File: src/rtl/sprite_rom_arbiter.sv
// sprite_rom_arbiter
//
// Shares one sprite-image ROM between N_REQ sprite draw stages. Every cycle the
// lowest-index active requester wins. Its image base plus its pixel offset goes
// to the ROM in the same cycle. The returned word is routed back to the winner
// ROM_LATENCY cycles later. Every other requester sees TRANSPARENT on that
// cycle. The block also counts contention cycles per frame.
//
// Ports
//   clk            : pixel clock
//   resetN         : asynchronous active-low reset
//   frame_start    : one-cycle pulse at the start of each frame
//   req_en         : per-requester enable mask
//   base_addr      : per-requester image base, slice i at [i*ROM_ADDR_W +: ROM_ADDR_W]
//   req_rd         : per-requester read strobe
//   req_addr       : per-requester pixel offset, slice i at [i*ADDR_W +: ADDR_W]
//   req_data       : per-requester returned pixel, slice i at [i*DATA_W +: DATA_W]
//   rom_rd         : ROM read strobe (combinational)
//   rom_addr       : ROM address (combinational)
//   rom_data       : ROM output, valid ROM_LATENCY cycles after rom_addr
//   grant_idx      : winner index this cycle, 0 when nobody reads
//   conflict_count : contention cycles counted in the previous frame
//   conflict_valid : one-cycle pulse when conflict_count updates

module sprite_rom_arbiter #(
  parameter int N_REQ       = 4,
  parameter int ADDR_W      = 19,
  parameter int ROM_ADDR_W  = 16,
  parameter int DATA_W      = 12,
  parameter int ROM_LATENCY = 2,
  parameter logic [DATA_W-1:0] TRANSPARENT = 12'h000,
  localparam int IDX_W = (N_REQ > 1) ? $clog2(N_REQ) : 1
) (
  input  logic                         clk,
  input  logic                         resetN,
  input  logic                         frame_start,
  input  logic [N_REQ-1:0]             req_en,
  input  logic [N_REQ*ROM_ADDR_W-1:0]  base_addr,
  input  logic [N_REQ-1:0]             req_rd,
  input  logic [N_REQ*ADDR_W-1:0]      req_addr,
  output logic [N_REQ*DATA_W-1:0]      req_data,
  output logic                         rom_rd,
  output logic [ROM_ADDR_W-1:0]        rom_addr,
  input  logic [DATA_W-1:0]            rom_data,
  output logic [IDX_W-1:0]             grant_idx,
  output logic [15:0]                  conflict_count,
  output logic                         conflict_valid
);

  logic [N_REQ-1:0]      act_s;
  logic [N_REQ-1:0]      gnt_vec_s;
  logic [IDX_W-1:0]      win_idx_s;
  logic                  conflict_s;
  logic [ROM_ADDR_W-1:0] sel_base_s;
  logic [ROM_ADDR_W-1:0] sel_off_s;
  logic [N_REQ-1:0]      gnt_d_s;

  logic [N_REQ-1:0]      gnt_pipe_q [ROM_LATENCY];
  logic [N_REQ-1:0]      gnt_pipe_d [ROM_LATENCY];

  logic [15:0]           cnt_q;
  logic [15:0]           cnt_d;
  logic [15:0]           cnt_inc_s;
  logic [15:0]           conflict_count_q;
  logic [15:0]           conflict_count_d;
  logic                  conflict_valid_q;
  logic                  conflict_valid_d;

  // Priority encode: isolate the lowest set bit of the active set and detect
  // two or more active requesters.
  always_comb begin
    act_s      = req_rd & req_en;
    // x & -x keeps only the lowest set bit, so lowest index wins.
    gnt_vec_s  = act_s & (~act_s + N_REQ'(1));
    // Clearing the lowest set bit leaves something only if two or more were set.
    conflict_s = |(act_s & (act_s - N_REQ'(1)));
    win_idx_s  = {IDX_W{1'b0}};
    for (int i = 0; i < N_REQ; i++) begin
      win_idx_s = win_idx_s | (IDX_W'(i) & {IDX_W{gnt_vec_s[i]}});
    end
  end

  // Base/offset select as a one-hot AND-OR so that a single adder follows it.
  // With no winner both operands are zero, which gives rom_addr = 0.
  always_comb begin
    sel_base_s = {ROM_ADDR_W{1'b0}};
    sel_off_s  = {ROM_ADDR_W{1'b0}};
    for (int i = 0; i < N_REQ; i++) begin
      sel_base_s = sel_base_s |
                   (base_addr[i*ROM_ADDR_W +: ROM_ADDR_W] & {ROM_ADDR_W{gnt_vec_s[i]}});
      sel_off_s  = sel_off_s |
                   (ROM_ADDR_W'(req_addr[i*ADDR_W +: ADDR_W]) & {ROM_ADDR_W{gnt_vec_s[i]}});
    end
  end

  assign rom_rd    = |act_s;
  assign rom_addr  = sel_base_s + sel_off_s;
  assign grant_idx = win_idx_s;

  // Grant pipeline next state: stage 0 takes the current grant, later stages shift.
  always_comb begin
    gnt_pipe_d[0] = gnt_vec_s;
    for (int s = 1; s < ROM_LATENCY; s++) begin
      gnt_pipe_d[s] = gnt_pipe_q[s-1];
    end
  end

  // Grant pipeline registers. Reset discards every read still in flight.
  always_ff @(posedge clk or negedge resetN) begin
    if (!resetN) begin
      for (int s = 0; s < ROM_LATENCY; s++) begin
        gnt_pipe_q[s] <= {N_REQ{1'b0}};
      end
    end else begin
      gnt_pipe_q <= gnt_pipe_d;
    end
  end

  assign gnt_d_s = gnt_pipe_q[ROM_LATENCY-1];

  // Return routing: only the requester granted ROM_LATENCY cycles ago gets rom_data.
  always_comb begin
    req_data = {(N_REQ*DATA_W){1'b0}};
    for (int i = 0; i < N_REQ; i++) begin
      req_data[i*DATA_W +: DATA_W] = gnt_d_s[i] ? rom_data : TRANSPARENT;
    end
  end

  // Contention counter next state. The frame_start cycle belongs to the new frame.
  always_comb begin
    cnt_inc_s = (cnt_q == 16'hFFFF) ? cnt_q : (cnt_q + 16'd1);
    if (frame_start) begin
      cnt_d            = {15'd0, conflict_s};
      conflict_count_d = cnt_q;
      conflict_valid_d = 1'b1;
    end else begin
      cnt_d            = conflict_s ? cnt_inc_s : cnt_q;
      conflict_count_d = conflict_count_q;
      conflict_valid_d = 1'b0;
    end
  end

  // Contention counter and reported statistics registers.
  always_ff @(posedge clk or negedge resetN) begin
    if (!resetN) begin
      cnt_q            <= 16'd0;
      conflict_count_q <= 16'd0;
      conflict_valid_q <= 1'b0;
    end else begin
      cnt_q            <= cnt_d;
      conflict_count_q <= conflict_count_d;
      conflict_valid_q <= conflict_valid_d;
    end
  end

  assign conflict_count = conflict_count_q;
  assign conflict_valid = conflict_valid_q;

endmodule

File: config.mk
export PLATFORM = ihp-sg13g2
export DESIGN_NAME = sprite_rom_arbiter
export DESIGN_NICKNAME = d
export VERILOG_FILES = /design/src/rtl/sprite_rom_arbiter.sv
export SDC_FILE = /design/constraint.sdc
export NUM_CORES = 1
export LEC_CHECK = 0
export CAP_MARGIN = 10
export CORE_ASPECT_RATIO = 1.25
export CORE_MARGIN = 20
export CORE_UTILIZATION = 50
export CTS_CLUSTER_DIAMETER = 200
export CTS_CLUSTER_SIZE = 8
export DETAILED_ROUTE_END_ITERATION = 7
export DONT_BUFFER_PORTS = 1
export PLACE_DENSITY = 0.62
export SYNTH_ARGS = -nofsm -noshare
export SYNTH_HDL_FRONTEND = slang
export SYNTH_SLANG_ARGS = --single-unit
export TNS_END_PERCENT = 5
File: constraint.sdc
create_clock -name clk -period 2.25 [get_ports clk]
set_clock_uncertainty 0.2 [all_clocks]
set_input_delay 0 -clock clk [delete_from_list [all_inputs] [get_ports clk]]
set_output_delay 0 -clock clk [all_outputs]
set_load 0.01 [all_outputs]
==> run_results.csv <==
group,metric,value,unit
yosys,yosysWarningCount,1,
timing,setup_viol,0,
route,postRouteWirelength,17600,µm
hold_path,holdCritPathClass,"register to register",
floorplan,io_pins,247,
cts,cts.root.buffer_cell,"sg13g2_buf_4",
cells_and_area,layout.cells.most_common_list,"sg13g2_nand2_1, sg13g2_and2_1, sg13g2_buf_1",
floorplan,initial_core_util,0.518,
worst_setup_path,critPathRequiredTime,2.05,ns
yosys,synth_top_flop_cell,"sg13g2_dfrbpq_1",
cts,numClockSinks,41,
timing,fanout_violations,0,
worst_setup_path,crit-reg2reg-launch,"cnt_q[2]$_DFFE_PN0P_",
placement,buffer_ports.inserted,0,
route,vias_per_cell,6.66,
yosys,number_of_instances_in_the_synthesized_netlist,493,
global_routing,largest_net_degree_at_the_start_of_global_routing,42,
timing,final_max_slew_viol_count,0,
power,share_comb_of_total_power,0.249,
floorplan,fp.dieW,143,µm
floorplan,core.rowCount,33,
worst_setup_path,worstSetupEndpointType,"primary output",
power,cellInternalPower,1.34,mW
power,p_per_area,243,nW/µm²
cts,ctsLongestPathBuffers,2,
route,num_vias,3750,
timing,hold_violations,0,
worst_setup_path,setup.worst_path.class,"primary input to primary output",
floorplan,fp.dieArea,24200,µm²
floorplan,floorplan.die.height,169,µm
placement,gp_congestion,0.623,
worst_setup_path,worst_setup_path_start_kind,"primary input",
global_routing,first_global_vias,3492,
power,irDropWorstVdd,3160,µV
cts,htree_num_levels,3,
floorplan,tap_cells,0,
route,drt_first_iter_violations,197,
route,drc,0,
yosys,syn_avg_cell_area,13.5,µm²
global_routing,aggregate_global_route_resource_usage,0.0924,
yosys,synth_fp_nets,656,
power,netSwitchingFraction,0.246,
route,dr.pass1.iters,4,
cells_and_area,post_route_cells_drive_above_1_share,0.0622,
cells_and_area,syn_to_final_growth,9.97,%
yosys,synth_seq_cells,41,
run,maxCapViolCount,0,
timing,holdWs,0.00281,ns
power,clock_power_share,0.182,
timing,timing.max_slew.rel_slack,0.878,
power,power.net_switching,0.437,mW
route,ant_nets,0,
cells_and_area,seqCellArea,2010,µm²
yosys,syn-cell-area,6640,µm²
worst_setup_path,critPathMaxFanout,8,
yosys,number_of_different_library_cells_in_the_post_synthesis_netlist,34,
floorplan,design.core.area,12800,µm²
cts,clkLatencyLatePin,0.23,ns
hold_path,timing.hold.worst.start,"gnt_pipe_d[1]$_DFF_PN0_",
cells_and_area,fin_nets,721,
worst_setup_path,worst_ep_arrival_time,1.89,ns
timing,min_period_over_period,0.928,
power,power.leakage,373,nW
global_routing,initial_antenna_violation_count,0,
route,wire_per_inst,31.2,µm
timing,fmax,479,MHz
cts,tritoncts.num_buffers,9,
cts,clkTransAtPathRegs,0.05,ns
cells_and_area,n_fill_cell,743,
timing,worst_slew_pin_slew,0.305,ns
cells_and_area,utilization,0.570,
global_routing,global_route.overflow_total,0,
global_routing,grt_first_pass_wirelength,24900,µm
worst_setup_path,setup.worst_path.start,"req_en[0]",
cts,tritoncts_clock_tree,"done",
cells_and_area,multiInputGateArea,4170,µm²
timing,timing.final.crit_period,2.09,ns
yosys,post_synthesis_sequential_area_ratio,0.302,
run_status,status,"finished clean",
power,sequentialPowerShare,0.569,
placement,dpl.hpwl,14300,µm
cells_and_area,n_antenna_cell,0,
cells by family after synthesis:
kind of cell | after synthesis | synth area share
and+or+nand+nor | 228 | 0.297
AOI/OAI and AO/OA | 118 | 0.189
DFF | 41 | 0.302
xor gates and xnor gates | 41 | 0.0896
buffers and inverters | 47 | 0.0727
muxes | 18 | 0.0492
per-stage QoR:
step                      cell area [µm²]  std cells  setup slack [ns]  setup TNS (ns)  power [mW]
final                                7300        563             0.162               0        1.78
after global routing                 7300        563           -0.0353         -0.0451        1.86
after CTS                            7010        533            0.0148               0        1.76
after detailed placement             6520        497         -0.000978       -0.000978        1.40
after global placement               6520        497             0.105               0        1.40
after floorplan                      6640        493             0.320               0        1.34
synthesized netlist by cell type, types with 5 or more instances:
cell              n  share of area
sg13g2_xor2_1    21          0.046
sg13g2_mux2_1    18          0.049
sg13g2_dfrbpq_1  41           0.30
sg13g2_nand2_1   60          0.066
sg13g2_buf_8      7          0.025
sg13g2_buf_1     19          0.021
sg13g2_a21oi_1   35          0.048
sg13g2_nor3_1     5         0.0068
sg13g2_a22oi_1    7          0.011
sg13g2_and2_1    59          0.081
sg13g2_xnor2_1   20          0.044
sg13g2_a21o_1     7          0.013
sg13g2_inv_1      9         0.0074
sg13g2_nor2_1    32          0.035
sg13g2_o21ai_1   42          0.057
sg13g2_buf_2      6         0.0082
sg13g2_nand4_1   11          0.018
sg13g2_a221oi_1  26          0.057
sg13g2_nand3_1   36          0.049
sg13g2_nand2b_1   5         0.0068
repair_timing:
item                                    CTS  global route
hold buffers                             19             2
endpoints found under the setup margin    1             3
gates resized for setup                   0            15
pin swaps                                 1            25
setup buffers                             1            17
endpoints found under the hold margin   126             2
metal layers:
layer   vias to the layer above  share of wire  wire length, µm  track usage
Metal4                        2          0.030              524            0
Metal3                      132           0.42             7400        0.134
Metal1                     1888              -                -            -
Metal2                     1728           0.55             9650        0.247
Metal5                        -        0.00028                5            0
final timing paths:
path                                              end  slack [ns]  depth (start not counted)
worst max-delay path                     rom_addr[13]        0.16                         14
worst min-delay path             gnt_d_s[1]$_DFF_PN0_       0.003                          0
worst max register to register   cnt_q[4]$_DFFE_PN0P_        0.30                         12
worst min register to register   gnt_d_s[1]$_DFF_PN0_       0.003                          0
max in group asynchronous        cnt_q[4]$_DFFE_PN0P_        1.27                          3
min in group asynchronous       cnt_q[13]$_DFFE_PN0P_        0.30                          2
worst max-delay path, stage by stage:
cell	delay (ns)
sg13g2_nand2_2	0.05
sg13g2_buf_1	0.16
sg13g2_buf_1	0.18
sg13g2_o21ai_1	0.07
sg13g2_o21ai_1	0.17
sg13g2_xor2_1	0.26
sg13g2_nand2_1	0.11
sg13g2_nor3_2	0.10
sg13g2_a221oi_1	0.12
sg13g2_o21ai_1	0.15
sg13g2_buf_1	0.12
sg13g2_a21oi_1	0.07
sg13g2_o21ai_1	0.13
sg13g2_xnor2_1	0.20
cell type report:
type | count | share of cell area
clock buffers | 9 | 0.0179
clock inverters | 7 | 0.00522
inverters | 11 | 0.00919
multi-input cells | 405 | 0.571
flip-flops and latches | 41 | 0.275
repair buffers | 90 | 0.122
registers in the layout, indices dropped and copies added (netlist names):
name and flops:
gnt_pipe_d 4, gnt_d_s 4, cnt_q 16, conflict_valid 1, conflict_count 16
power groups by stage:
stage          logic [mW]  clock network (mW)  registers, mW
6_report            0.442               0.323           1.01
5_1_grt             0.488               0.361           1.01
4_1_cts             0.417               0.332           1.01
3_5_place_dp        0.377                   0           1.02
3_3_place_gp        0.371                   0           1.02
2_1_floorplan       0.319                   0           1.02
(Power assumes the default switching activity.)
